This design was run with a modified .lib file in place of the original IHP SG13G2 PDK's. Gate delays, capacitances and power were changed (see the excerpt below), so these are not the results of the original IHP SG13G2. The PDK's .lef, .gds and wire RC files are unchanged.

File: src/rtl/cpu_pkg.sv
// Shared core constants: register file geometry, dump framing
// and the register-dump reader state encoding.
package cpu_pkg;

    localparam int REG_ADDR_W = 4;
    localparam int REG_DATA_W = 8;
    localparam int NUM_REGS   = 16;

    localparam logic [REG_DATA_W-1:0] DUMP_HDR = 8'hA5;

    typedef enum logic [2:0] {
        IDLE  = 3'd0,
        HDR   = 3'd1,
        FETCH = 3'd2,
        DATA  = 3'd3,
        CSUM  = 3'd4
    } dump_state_t;

endpackage

File: src/rtl/reg_dump_reader.sv
// Register file dump reader: walks the read port and streams
// header, NUM_REGS data bytes and an XOR checksum.
//
// Ports:
//   clk, rst_n         clock, async active-low reset
//   start              request a dump (sampled in IDLE)
//   rd_addr / rd_data  register file read port
//   out_data/out_valid/out_ready  byte stream
//   busy               frame in progress
//   done               1-cycle pulse after checksum accepted
module reg_dump_reader
    import cpu_pkg::*;
#(
    parameter int              NUM_REGS = cpu_pkg::NUM_REGS,
    parameter int              ADDR_W   = REG_ADDR_W,
    parameter int              DATA_W   = REG_DATA_W,
    parameter logic [DATA_W-1:0] HDR_BYTE = DUMP_HDR
) (
    input  logic              clk,
    input  logic              rst_n,
    input  logic              start,
    output logic [ADDR_W-1:0] rd_addr,
    input  logic [DATA_W-1:0] rd_data,
    output logic [DATA_W-1:0] out_data,
    output logic              out_valid,
    input  logic              out_ready,
    output logic              busy,
    output logic              done
);

    localparam logic [ADDR_W-1:0] LAST = ADDR_W'(NUM_REGS - 1);

    dump_state_t       state, state_n;
    logic [ADDR_W-1:0] idx, idx_n;
    logic [DATA_W-1:0] csum, csum_n;
    logic [DATA_W-1:0] data_n;
    logic              valid_n;
    logic              busy_n;
    logic              done_n;
    logic              xfer;

    assign xfer    = out_valid & out_ready;
    assign rd_addr = idx;

    always_ff @(posedge clk or negedge rst_n) begin
        if (!rst_n) begin
            state     <= IDLE;
            idx       <= '0;
            csum      <= '0;
            out_data  <= '0;
            out_valid <= 1'b0;
            busy      <= 1'b0;
            done      <= 1'b0;
        end else begin
            state     <= state_n;
            idx       <= idx_n;
            csum      <= csum_n;
            out_data  <= data_n;
            out_valid <= valid_n;
            busy      <= busy_n;
            done      <= done_n;
        end
    end

    always_comb begin
        state_n = state;
        idx_n   = idx;
        csum_n  = csum;
        data_n  = out_data;
        valid_n = out_valid;
        busy_n  = busy;
        done_n  = 1'b0;
        unique case (state)
            IDLE: begin
                if (start) begin
                    state_n = HDR;
                    data_n  = HDR_BYTE;
                    valid_n = 1'b1;
                    busy_n  = 1'b1;
                    idx_n   = '0;
                    csum_n  = '0;
                end
            end
            HDR: begin
                if (xfer) begin
                    state_n = FETCH;
                    valid_n = 1'b0;
                end
            end
            FETCH: begin
                data_n  = rd_data;
                valid_n = 1'b1;
                state_n = DATA;
            end
            DATA: begin
                if (xfer) begin
                    csum_n  = csum ^ out_data;
                    valid_n = 1'b0;
                    if (idx == LAST) begin
                        // idx wraps here so IDLE shows address 0
                        idx_n   = '0;
                        data_n  = csum ^ out_data;
                        valid_n = 1'b1;
                        state_n = CSUM;
                    end else begin
                        idx_n   = idx + 1'b1;
                        state_n = FETCH;
                    end
                end
            end
            CSUM: begin
                if (xfer) begin
                    state_n = IDLE;
                    valid_n = 1'b0;
                    busy_n  = 1'b0;
                    done_n  = 1'b1;
                end
            end
            default: begin
                state_n = IDLE;
                valid_n = 1'b0;
                busy_n  = 1'b0;
            end
        endcase
    end

endmodule

File: config.mk
export PLATFORM = ihp-sg13g2
export DESIGN_NAME = reg_dump_reader
export DESIGN_NICKNAME = d
export VERILOG_FILES = /design/src/rtl/cpu_pkg.sv /design/src/rtl/reg_dump_reader.sv
export SDC_FILE = /design/constraint.sdc
export NUM_CORES = 1
export LEC_CHECK = 0
export ABC_AREA = 1
export ABC_CLOCK_PERIOD_IN_PS = 1100
export BUFFER_PORTS_ARGS = -buffer_cell sg13g2_buf_1
export CAP_MARGIN = 20
export CORE_MARGIN = 35
export CORE_UTILIZATION = 51
export CTS_CLUSTER_DIAMETER = 150
export CTS_CLUSTER_SIZE = 7
export DETAILED_ROUTE_END_ITERATION = 10
export GPL_ROUTABILITY_DRIVEN = 0
export GPL_TIMING_DRIVEN = 0
export LIB_FILES = /design/modified/sg13g2_stdcell_typ_1p20V_25C.lib
export PLACE_DENSITY = 0.77
export SYNTH_ARGS = -nofsm -noshare
export SYNTH_HDL_FRONTEND = slang
export SYNTH_SLANG_ARGS = --single-unit
export TNS_END_PERCENT = 20
File: constraint.sdc
create_clock -name clk -period 1.1 [get_ports clk]
set_clock_uncertainty 0.05 [all_clocks]
set_input_delay 0.11 -clock clk [delete_from_list [all_inputs] [get_ports clk]]
set_output_delay 0.11 -clock clk [all_outputs]
set_load 0.05 [all_outputs]
File: ihp-sg13g2_excerpts/config.mk
# From ihp-sg13g2/config.mk (excerpt)
# The design's config.mk overrides what is set with ?=.
export DONT_USE_CELLS += \
sg13g2_lgcp_1 \
sg13g2_sighold \
sg13g2_slgcp_1 \
sg13g2_dfrbp_2
export IO_PLACER_V ?= Metal2
export IO_PLACER_H ?= Metal3
export CORE_MARGIN ?= 17.5
export PLACE_DENSITY ?= 0.65
export MIN_ROUTING_LAYER    ?= Metal2
export MAX_ROUTING_LAYER    ?= Metal5
File: ihp-sg13g2_excerpts/tech.lef
# From ihp-sg13g2/lef/sg13g2_tech.lef (excerpt)
LAYER Metal2
  TYPE ROUTING ;
  DIRECTION VERTICAL ;
  PITCH 0.48 ;
  WIDTH 0.20 ;
END Metal2
LAYER Metal3
  TYPE ROUTING ;
  DIRECTION HORIZONTAL ;
  PITCH 0.42 ;
  WIDTH 0.20 ;
END Metal3
LAYER Metal4
  TYPE ROUTING ;
  DIRECTION VERTICAL ;
  PITCH 0.48 ;
  WIDTH 0.20 ;
END Metal4
LAYER Metal5
  TYPE ROUTING ;
  DIRECTION HORIZONTAL ;
  PITCH 0.42 ;
  WIDTH 0.20 ;
END Metal5
# From ihp-sg13g2/lef/sg13g2_stdcell.lef (excerpt)
SITE CoreSite
  CLASS CORE ;
  SIZE 0.48 BY 3.78 ;
END CoreSite
File: ihp-sg13g2_excerpts/setRC.tcl
# From ihp-sg13g2/setRC.tcl (excerpt)
# Resistance in kohm and capacitance in pF, per um of wire. Final timing uses extracted values instead.
set_layer_rc -layer Metal2 -resistance 2.53519E-03 -capacitance 1.69121E-04
set_layer_rc -layer Metal3 -resistance 1.54329E-03 -capacitance 1.82832E-04
set_layer_rc -layer Metal4 -resistance 6.31424E-04 -capacitance 1.66454E-04
set_layer_rc -layer Metal5 -resistance 6.84051E-04 -capacitance 8.57431E-05
set_wire_rc -signal -resistance 2.07259E-03 -capacitance 1.73072E-04
set_wire_rc -clock -resistance 2.48603E-03 -capacitance 1.44812E-04
File: ihp-sg13g2_excerpts/modified/cells.lib
/* Modified .lib (not the original IHP SG13G2 values) */
/* An excerpt, not the whole library; the values are the modified ones that the flow read. Cells:
   for some kinds of gate, the type with the most instances after synthesis of run 1. It also covers
   part of the worst setup path after layout of run 1. Delay tables are given for some arcs of that
   path, cut to the rows and columns near its slews and loads. The other tables are samples, cut to
   their first index points. Everything else is left out. */
/* /design/modified/sg13g2_stdcell_typ_1p20V_25C.lib (modified) */
library (sg13g2_stdcell_typ_1p20V_25C) {
  delay_model : table_lookup;
  capacitive_load_unit (1,pf);
  leakage_power_unit : "1pW";
  time_unit : "1ns";
  voltage_unit : "1V";
  input_threshold_pct_fall : 50;
  input_threshold_pct_rise : 50;
  nom_voltage : 1.2;
  output_threshold_pct_fall : 50;
  output_threshold_pct_rise : 50;
  slew_lower_threshold_pct_fall : 20;
  slew_lower_threshold_pct_rise : 20;
  slew_upper_threshold_pct_fall : 80;
  slew_upper_threshold_pct_rise : 80;
  power_lut_template (POWER_7x7ds1) {
    variable_1 : input_transition_time;
    variable_2 : total_output_net_capacitance;
  }
  lu_table_template (TIMING_DELAY_7x7ds1) {
    variable_1 : input_net_transition;
    variable_2 : total_output_net_capacitance;
  }
  power_lut_template (passive_POWER_7x1ds1) {
    variable_1 : input_transition_time;
  }
  cell (sg13g2_buf_2) {
    area : 9.072;
    pin (X) {
      direction : "output";
      function : "A";
      timing () {
        related_pin : "A";
        timing_sense : positive_unate;
        timing_type : combinational;
        cell_rise (TIMING_DELAY_7x7ds1) {
          index_1 ("0.0186, 0.0966");
          index_2 ("0.001, 0.0468, 0.078");
          values ( \
            "0.0700854, 0.157753, 0.212459", \
            "0.116886, 0.205904, 0.26055" \
          );
        }
      }
    }
    pin (A) {
      direction : "input";
      capacitance : 0.00188587;
    }
  }
  cell (sg13g2_buf_8) {
    area : 23.5872;
    cell_leakage_power : 948.985;
    pin (X) {
      direction : "output";
      function : "A";
      internal_power () {
        related_pin : "A";
        rise_power (POWER_7x7ds1) {
          index_1 ("0.0186, 0.0966, 0.174");
          index_2 ("0.001, 0.1872");
          values ( \
            "0.0450253, 0.0501748", \
            "0.0441384, 0.0477016", \
            "0.0446926, 0.0469558" \
          );
        }
      }
    }
    pin (A) {
      direction : "input";
      capacitance : 0.00616736;
    }
  }
  cell (sg13g2_dfrbpq_1) {
    area : 48.9888;
    cell_leakage_power : 505.411;
    pin (Q) {
      direction : "output";
      function : "IQ";
      timing () {
        related_pin : "CLK";
        timing_sense : non_unate;
        timing_type : rising_edge;
        cell_fall (TIMING_DELAY_7x7ds1) {
          index_1 ("0.0186, 0.0966, 0.174");
          index_2 ("0.001, 0.0234");
          values ( \
            "0.158914, 0.215392", \
            "0.197651, 0.254259", \
            "0.223692, 0.28027" \
          );
        }
      }
    }
    pin (CLK) {
      direction : "input";
      capacitance : 0.00282507;
      internal_power () {
        rise_power (passive_POWER_7x1ds1) {
          index_1 ("0.0186, 0.0966");
          values ( \
            "0.0142504, 0.013752" \
          );
        }
      }
    }
    pin (D) {
      direction : "input";
      capacitance : 0.00144801;
    }
    pin (RESET_B) {
      direction : "input";
      capacitance : 0.00518839;
    }
    ff (IQ,IQN) {
      clear : "RESET_B'";
      clocked_on : "CLK";
      next_state : "D";
    }
  }
  cell (sg13g2_inv_1) {
    area : 5.4432;
    cell_leakage_power : 96.3949;
    pin (Y) {
      direction : "output";
      function : "!(A)";
    }
    pin (A) {
      direction : "input";
      capacitance : 0.0029248;
    }
  }
  cell (sg13g2_inv_2) {
    area : 7.2576;
    pin (Y) {
      direction : "output";
      function : "!(A)";
      timing () {
        related_pin : "A";
        timing_sense : negative_unate;
        timing_type : combinational;
        cell_rise (TIMING_DELAY_7x7ds1) {
          index_1 ("0.0186, 0.0966");
          index_2 ("0.001, 0.0468");
          values ( \
            "0.0219946, 0.103692", \
            "0.0414061, 0.155861" \
          );
        }
      }
    }
    pin (A) {
      direction : "input";
      capacitance : 0.00578838;
    }
  }
  cell (sg13g2_nand2_1) {
    area : 7.2576;
    cell_leakage_power : 90.9951;
    pin (Y) {
      direction : "output";
      function : "!(A*B)";
      internal_power () {
        related_pin : "B";
        rise_power (POWER_7x7ds1) {
          index_1 ("0.0186, 0.0966");
          index_2 ("0.001, 0.0234, 0.039");
          values ( \
            "0.00222505, 0.00239335, 0.00236519", \
            "0.00205104, 0.00223807, 0.002244" \
          );
        }
      }
    }
    pin (A) {
      direction : "input";
      capacitance : 0.00242418;
    }
    pin (B) {
      direction : "input";
      capacitance : 0.00250162;
    }
  }
  cell (sg13g2_nand3_1) {
    area : 9.072;
    pin (Y) {
      direction : "output";
      function : "!(A*B*C)";
      timing () {
        related_pin : "B";
        timing_sense : negative_unate;
        timing_type : combinational;
        cell_fall (TIMING_DELAY_7x7ds1) {
          index_1 ("0.0186, 0.0966, 0.174");
          index_2 ("0.001, 0.0234");
          values ( \
            "0.0527817, 0.186757", \
            "0.0785079, 0.220834", \
            "0.0954725, 0.252065" \
          );
        }
      }
    }
    pin (A) {
      direction : "input";
      capacitance : 0.00241901;
    }
    pin (B) {
      direction : "input";
      capacitance : 0.00252797;
    }
    pin (C) {
      direction : "input";
      capacitance : 0.0025025;
    }
  }
  cell (sg13g2_nor2_1) {
    area : 7.2576;
    cell_leakage_power : 116.922;
    pin (Y) {
      direction : "output";
      function : "!(A+B)";
    }
    pin (A) {
      direction : "input";
      capacitance : 0.00261498;
    }
    pin (B) {
      direction : "input";
      capacitance : 0.00251039;
    }
  }
  cell (sg13g2_nor2b_2) {
    area : 12.7008;
    pin (Y) {
      direction : "output";
      function : "!(A+!B_N)";
      timing () {
        related_pin : "B_N";
        timing_sense : positive_unate;
        timing_type : combinational;
        cell_fall (TIMING_DELAY_7x7ds1) {
          index_1 ("0.0186, 0.0966, 0.174");
          index_2 ("0.001, 0.0468");
          values ( \
            "0.0658466, 0.12199", \
            "0.10043, 0.15756", \
            "0.123593, 0.182036" \
          );
        }
      }
    }
    pin (A) {
      direction : "input";
      capacitance : 0.00487762;
    }
    pin (B_N) {
      direction : "input";
      capacitance : 0.0023052;
    }
  }
  cell (sg13g2_xor2_1) {
    area : 14.5152;
    cell_leakage_power : 255.047;
    pin (X) {
      direction : "output";
      function : "(A^B)";
      timing () {
        related_pin : "A";
        timing_sense : non_unate;
        timing_type : combinational;
        cell_rise (TIMING_DELAY_7x7ds1) {
          index_1 ("0.0186, 0.0966, 0.174");
          index_2 ("0.001, 0.0234, 0.039");
          values ( \
            "0.0675351, 0.219267, 0.323188", \
            "0.100441, 0.257332, 0.361591", \
            "0.120577, 0.289374, 0.394506" \
          );
        }
      }
    }
    pin (A) {
      direction : "input";
      capacitance : 0.00448131;
    }
    pin (B) {
      direction : "input";
      capacitance : 0.00400578;
    }
  }
}
(results with the modified .lib)
---- Cells and area after synthesis of run 1, for the excerpt's cell types ----
instances and area
  cell type                     number  area of all instances (um^2)
  nand2_1                       62      450.0
  dfrbpq_1                      26      1,273.7
  nor2_1                        16      116.1
  nand3_1                       15      136.1
  xor2_1                        8       116.1
  inv_1                         8       43.5
  buf_8                         5       117.9
  nor2b_2                       2       25.4
  inv_2                         1       7.3
  types not in the excerpt (8)  44      459.0
  total                         187     2,745.2

---- Worst setup path after layout of run 1, arc by arc ----
Extracted parasitics: loads include the wires, and delays are computed at the effective capacitance, not at the whole load.
start of the path
  path type ............................... reg2reg
  clock arrival at the launching flip-flop .. 0.2397 ns
arc by arc
  cell type  pins      edges         input wire delay (ns)  slew at the input (ns)  load capacitance (pF)  arc delay (ns)  output arrival (ns)
  dfrbpq_1   CLK -> Q  rise -> fall  0.0000                 0.0615                  0.0077                 0.1971          0.4368
  buf_8      A -> X    fall -> fall  0.0001                 0.0336                  0.0318                 0.1012          0.5381
  inv_2      A -> Y    fall -> rise  0.0004                 0.0339                  0.0127                 0.0484          0.5869
  nand3_1    B -> Y    rise -> fall  0.0001                 0.0425                  0.0163                 0.1538          0.7407
  nor2b_2    B_N -> Y  fall -> fall  0.0005                 0.1533                  0.0212                 0.1428          0.8840
  buf_16     A -> X    fall -> fall  0.0004                 0.0482                  0.0420                 0.1056          0.9900
  nand2_2    A -> Y    fall -> rise  0.0002                 0.0305                  0.0229                 0.0561          1.0463
  buf_2      A -> X    rise -> rise  0.0002                 0.0609                  0.0194                 0.1309          1.1774
  nand2_2    A -> Y    rise -> fall  0.0004                 0.0632                  0.0069                 0.0536          1.2313
  nand2_2    B -> Y    fall -> rise  0.0001                 0.0394                  0.0035                 0.0345          1.2659
end of the path
  arrival ................................. 1.2660 ns
  data required time ...................... 1.1777 ns
  path slack .............................. -0.0882 ns

(results with the modified .lib)
==> Implementation_results.wiki, run 1 <==
{| class="wikitable"
! Metric !! Value
|-
| Later-pin clock latency in the skew report || 0.24 ns
|-
| Vias per cell || 5.63
|-
| Post-synthesis cell count || 187
|-
| Relative slew slack || 87.4%
|-
| Max-fanout violation count || 0
|-
| Detailed-routing wirelength on Metal2 || 3.54 mm
|-
| Post-CTS Hold Fix Bufs || 0
|-
| Required time of the critical path || 1.18 ns
|-
| Total Wirelength || 6.19 mm
|-
| Wire length on Metal4 || 230 um
|-
| Post-route cell area || 3460 um2
|-
| Warnings from Yosys || 1
|-
| Least-Margin Pin Slew || 0.315 ns
|-
| Launch point of the worst hold path || out_ready
|-
| Final design utilization || 69.7%
|-
| Min cycle time layout || 1.19 ns
|-
| Hold-critical path endpoint || done
|-
| Pwr Total || 5600 uW
|-
| Top routing layer in use || Metal4
|-
| Die span in x || 143 um
|-
| Fraction of final layout cells sized beyond drive strength 1 || 27.0%
|-
| Biggest area contributors in the synthesized netlist || sg13g2_dfrbpq_1 46%, sg13g2_nand2_1 16%, sg13g2_nand2_2 9.5%
|-
| RSZ-0062 raised after global routing || yes
|-
| Max_cap viols || 0
|-
| DRC Markers || 0
|-
| Critical Path Start Type || flip-flop
|-
| Static Leak || 0.148 uW
|-
| Aggregate global routing overflow || 0
|-
| Largest area contributor in the synthesized netlist || sg13g2_dfrbpq_1
|-
| Remaining number of nets flagged by the antenna check after routing || 0
|-
| Mapped Nets || 199
|-
| Total number of nets in the final design || 263
|-
| Sequential area share after synthesis || 46.4%
|-
| Number of global-route vias before repair || 1395
|-
| Routed wire per std cell || 24.6 um
|-
| Max-slew violation count || 0
|-
| Worst R2R Start || state[1]
|-
| CTS Sinks || 26
|-
| Number of buffers created by CTS || 5
|-
| Fin. Hold Viols || 0
|-
| Smallest setup slack after layout || -0.0882 ns
|-
| Violations in the final reports || setup timing
|-
| Placed standard-cell area || 3010 um2
|-
| Wire length of the first global-routing pass || 9.30 mm
|-
| Sum Neg Setup Slack || -0.973 ns
|-
| GRT Resource Usage Total || 4.06%
|-
| Combined area of all synthesized cells || 2750 um2
|-
| IO buf count || 26
|-
| Type of the worst min-delay path || in -> reg
|-
| Number of storage elements in the synthesis netlist || 26
|-
| Arrival time of data at the critical path endpoint || 1.27 ns
|-
| Hold Path Depth || 3
|-
| IR drop worst, VDD || 14500 uV
|-
| Portion of synthesized cell area occupied by the leading cell type || 46.4%
|-
| Tap cell count || 0
|-
| Post-place setup slack || -0.884 ns
|-
| TritonCTS clock tree || done
|-
| Metal3 wire length || 2.42 mm
|-
| Number of DRC markers after the initial detailed-route iteration || 72
|-
| DP Wirelength || 4.34 mm
|-
| Initial antenna violation count || 0
|-
| Number of inserted diodes || 0
|-
| Syn_area_per_cell || 14.7 um2
|-
| Maximum buffer depth of the clock tree || 2
|-
| Die span in y || 143 um
|-
| Clock input transition at the sequential cells of the worst setup and hold paths || 0.06 ns
|-
| Area of the core region || 4960 um2
|-
| Number of rows in the core area || 18
|-
| P per Cell Area || 1620 nW/um2
|-
| Final setup violation count || 21
|-
| Filler cell count in the final layout || 237
|-
| Distinct cell type count of the synthesized netlist || 17
|-
| I/O Pins || 27
|-
| 1st-pass router iterations || 4
|-
| Run status || finished, violations left
|-
| Critical path class || reg -> reg
|-
| RR Endpoint || csum[2]
|-
| Largest net degree at the start of global routing || 9
|-
| Worst R2R Path Depth || 9
|-
| Share of the cycle needed by the critical path after routing || 108%
|-
| Die area || 20600 um2
|-
| Maximum net fanout on the critical path || 8
|-
| Highest clock rate || 0.842 GHz
|-
| Maximum level of the CTS H-tree || 2
|-
| Area delta synth->final || 26.1%
|-
| Initial core utilization || 55.3%
|-
| Setup slack, reg-to-reg || -0.09 ns
|-
| Type of element capturing the critical path || flip-flop
|-
| CTS Root Cell || sg13g2_buf_4
|-
| Via count || 1418
|}
## cell usage in the layout (no fill, tap or decap), drive strengths merged
cell and count:
buf 68, nand3 15, nor2b 8, nand2 86
dfrbpq 26, xor2 8, nor2 18, nor4 1
inv 11, nor3 3, nand2b 7, xnor2 1
## timing repair
| action | 4_1_cts | 5_1_grt |
|---|---|---|
| cloned | 0 | 0 |
| gates resized for setup | 33 | 17 |
| hold endpoints to repair | 0 | 0 |
| setup buffers | 23 | 4 |
| pin swaps | 4 | 11 |
| setup endpoints to repair | 25 | 25 |
## layout make-up
| cell class | count | area [um2] | share of cell area [%] |
|---|---|---|---|
| multi-input cells | 147 | 1360 | 39.3 |
| repair buffers | 60 | 630 | 18.2 |
| flip-flops and latches | 26 | 1280 | 36.9 |
| clock buffers | 6 | 79.8 | 2.31 |
| plain buffers | 2 | 47.2 | 1.36 |
| inverters | 9 | 54.4 | 1.57 |
| clock inverters | 2 | 10.9 | 0.314 |
## kinds of logic after synthesis
logic type,share of synthesized area (%)
buffers and inverters,6.15
flip-flops,46.4
AND/OR/NAND/NOR,42.7
XOR/XNOR,4.76
## registers in the layout, indices dropped and copies added, names as in the netlist
register   count
rd_addr        4
csum           8
out_valid      1
done           1
state          3
out_data       8
busy           1
## Yosys cell counts (all sizes together)
cell type and instances:
buf 5, dfrbpq 26, inv 9, nand2 86, nand2b 7, nand3 15, nor2 18, nor2b 8
nor3 3, nor4 1, xnor2 1, xor2 8
## where the power goes
| group | internal (uW) | switching, uW |
|---|---|---|
| Sequential | 2330 | 164 |
| Clock | 221 | 213 |
| Combinational | 1310 | 1370 |
## through the flow
stage | std cells | hold slack (ns)
after floorplan | 187 | 0.160
after global placement | 213 | 0.233
after detailed placement | 223 | 0.239
after CTS | 250 | 0.0447
after global routing | 252 | 0.0732
final | 252 | 0.0649
## critical path, cell delays in order, from the launching register on
cell and delay, ns:
sg13g2_dfrbpq_1 0.20, sg13g2_buf_8 0.10, sg13g2_inv_2 0.05, sg13g2_nand3_1 0.15
sg13g2_nor2b_2 0.14, sg13g2_buf_16 0.11, sg13g2_nand2_2 0.06, sg13g2_buf_2 0.13
sg13g2_nand2_2 0.05, sg13g2_nand2_2 0.03
## how the worst max path moves through the flow
stage               slack, ns           to  startpoint  depth (start not counted)
CTS                     -0.12      csum[1]    state[0]                         11
finish                  -0.09      csum[2]    state[1]                          9
global route            -0.15      csum[1]    state[1]                          7
detailed placement      -0.88      csum[3]    state[0]                         12
global placement        -0.12  out_data[5]       rst_n                          1
floorplan               -0.01  out_data[0]  rd_addr[0]                          8
## metal layers
metal	GRT usage (%)	up-vias
Metal5	0	-
Metal4	0	0
Metal3	5.80	43
Metal2	11.0	650
Metal1	-	725
(Power assumes the default switching activity.)
==> run 2, diff against run 1 <==
- ABC_AREA: 1 -> not set
- GPL_TIMING_DRIVEN: 0 -> 1
(results with the modified .lib)
==> Implementation_results.wiki, run 2 <==
{| class="wikitable"
! Metric !! Value
|-
| Run status || finished, violations left
|-
| Violations in the final reports || setup timing
|-
| Fraction of final layout cells sized beyond drive strength 1 || 15.0%
|-
| Post-route cell area || 3320 um2
|-
| Launch point of the worst hold path || out_ready
|-
| Filler cell count in the final layout || 266
|-
| P per Cell Area || 1550 nW/um2
|-
| Number of global-route vias before repair || 1491
|-
| Number of instances in the placed design || 226
|-
| TritonCTS clock tree || done
|-
| Detailed-routing wirelength on Metal2 || 3.62 mm
|-
| Required time of the critical path || 1.16 ns
|-
| Highest-count cells in the layout ignoring fill and taps || 55 x sg13g2_buf_1, 20 x sg13g2_o21ai_1, 19 x sg13g2_dfrbpq_1
|-
| 1st-pass router iterations || 4
|-
| Die span in x || 144 um
|-
| Number of storage elements in the synthesis netlist || 26
|-
| Setup slack, reg-to-reg || -0.08 ns
|-
| I/O Pins || 27
|-
| Most used flip-flop cell after synthesis || sg13g2_dfrbpq_1
|-
| Tap cell count || 0
|-
| Placed standard-cell area || 3070 um2
|-
| Final Instance Count excl. Fillers || 246
|-
| Hold Path Depth || 2
|-
| CTS Sinks || 26
|-
| RR Endpoint || out_data[7]
|-
| Hold-critical path endpoint || done
|-
| Critical Path Start Type || flip-flop
|-
| CTS Root Cell || sg13g2_buf_4
|-
| Maximum level of the CTS H-tree || 2
|-
| Share of the cycle needed by the critical path after routing || 107%
|-
| Maximum buffer depth of the clock tree || 2
|-
| Type of element capturing the critical path || flip-flop
|-
| Sequential area share after synthesis || 45.0%
|-
| Post-CTS Hold Fix Bufs || 0
|-
| Critical path class || reg -> reg
|-
| Highest clock rate || 0.849 GHz
|-
| Type of the worst min-delay path || in -> reg
|-
| Portion of synthesized cell area occupied by the leading cell type || 45.0%
|-
| Final setup violation count || 18
|-
| Static Leak || 0.161 uW
|-
| Total Wirelength || 6.58 mm
|-
| Smallest setup slack after layout || -0.0777 ns
|-
| Max-fanout violation count || 0
|-
| RSZ-0062 raised after global routing || yes
|-
| Area delta synth->final || 17.4%
|-
| Clock input transition at the sequential cells of the worst setup and hold paths || 0.06 ns
|-
| Number of rows in the core area || 18
|-
| Routed wire per std cell || 26.8 um
|-
| Sum Neg Setup Slack || -0.718 ns
|-
| Least-Margin Pin Slew || 0.299 ns
|-
| Arrival time of data at the critical path endpoint || 1.24 ns
|-
| GRT Resource Usage Total || 4.02%
|-
| Most frequent cells after synthesis || 26 x sg13g2_dfrbpq_1, 20 x sg13g2_o21ai_1, 18 x sg13g2_nor2_1, 13 x sg13g2_a21oi_1, 12 x sg13g2_nand3_1
|-
| Die span in y || 144 um
|-
| Leading cell type in the layout, fill and taps excluded || sg13g2_buf_1
|-
| Combined area of all synthesized cells || 2830 um2
|-
| Syn_area_per_cell || 15.7 um2
|-
| Vias per cell || 6.51
|-
| Maximum net fanout on the critical path || 3
|-
| Distinct cell type count of the synthesized netlist || 28
|-
| Warnings from Yosys || 1
|-
| Area of the core region || 5060 um2
|-
| Max_cap viols || 0
|-
| Area of the multi-input gates || 1330 um2
|-
| IR drop worst, VDD || 8430 uV
|-
| Worst R2R Start || state[2]
|-
| Aggregate global routing overflow || 0
|-
| Worst R2R Path Depth || 6
|-
| Relative slew slack || 88.1%
|-
| Number of buffers created by CTS || 5
|-
| Number of DRC markers after the initial detailed-route iteration || 108
|-
| Die area || 20900 um2
|-
| Metal3 wire length || 2.57 mm
|-
| Initial antenna violation count || 0
|-
| Post-synthesis cell count || 180
|-
| Remaining number of nets flagged by the antenna check after routing || 0
|-
| Number of inserted diodes || 0
|-
| IO buf count || 26
|-
| Biggest area contributors in the synthesized netlist || sg13g2_dfrbpq_1 45%, sg13g2_o21ai_1 6.4%, sg13g2_nor2_1 4.6%
|-
| Total number of nets in the final design || 257
|-
| Later-pin clock latency in the skew report || 0.25 ns
|-
| Wire length on Metal4 || 386 um
|-
| Initial core utilization || 55.9%
|-
| Mapped Nets || 192
|-
| Register area || 1290 um2
|-
| Max-slew violation count || 0
|-
| Via count || 1602
|-
| Pwr Total || 5130 uW
|-
| DP Wirelength || 5.10 mm
|-
| Min cycle time layout || 1.18 ns
|-
| Largest area contributor in the synthesized netlist || sg13g2_dfrbpq_1
|-
| DRC Markers || 0
|-
| Largest net degree at the start of global routing || 9
|-
| Most numerous cell in the Yosys netlist || sg13g2_dfrbpq_1
|-
| Wire length of the first global-routing pass || 9.77 mm
|-
| Fin. Hold Viols || 0
|}
run 2: worst max-delay path by stage:
| stage | startpoint | end | slack [ns] | cells past startpoint |
|---|---|---|---|---|
| after floorplan | rd_addr[0] | out_valid | 0.0006 | 4 |
| after global placement | state[1] | out_data[1] | 0.002 | 5 |
| after detailed placement | state[1] | out_data[1] | -0.12 | 5 |
| after CTS | state[2] | out_data[6] | -0.07 | 6 |
| after global routing | state[2] | out_data[7] | -0.17 | 6 |
| final | state[2] | out_data[7] | -0.08 | 6 |
run 2: cell type report:
cell class                      count  share of cell area (%)
Clock buffer                        6                    2.40
Clock inverter                      2                   0.328
Sequential cell                    26                    38.7
Inverter                           12                    2.02
Multi-Input combinational cell    134                    40.1
Timing Repair Buffer               66                    16.4
run 2: routing by layer:
layer	part of all wire [%]	global-route usage [%]
Metal5	0.15	0
Metal4	5.9	0.0207
Metal3	39	5.87
Metal2	55	10.7
run 2: repair_timing:
| item | 4_1_cts | 5_1_grt |
|---|---|---|
| pin swaps | 6 | 7 |
| resized for setup | 10 | 7 |
| setup buffers | 8 | 4 |
| setup endpoints to repair | 16 | 22 |
run 2: critical path, cell delays in order (launching register included):
cell and delay, ns:
sg13g2_dfrbpq_2 0.21, sg13g2_nand3b_1 0.13, sg13g2_buf_1 0.13, sg13g2_or3_1 0.25, sg13g2_buf_8 0.14, sg13g2_nand3_1 0.04, sg13g2_nand3_1 0.09
run 2: metrics by stage:
stage	hold WS (ns)	utilization, %	setup WS [ns]
5_1_grt	0.0186	65.6	-0.173
3_5_place_dp	0.266	60.6	-0.118
3_3_place_gp	0.245	60.6	0.00168
4_1_cts	0.0228	64.2	-0.0706
2_1_floorplan	0.159	-	0.000558
6_report	0.0338	65.6	-0.0777
run 2: cell families after synthesis:
logic type	share of synthesized area [%]
DFF	45.0
and+or+nand+nor	24.5
buffers and inverters	8.46
xor gates and xnor gates	3.59
AOI/OAI and AO/OA	18.5
run 2: report_power, final:
part	switching (uW)	total, uW	internal [uW]
registers	250	2610	2360
clock network	211	433	221
logic	1260	2090	835
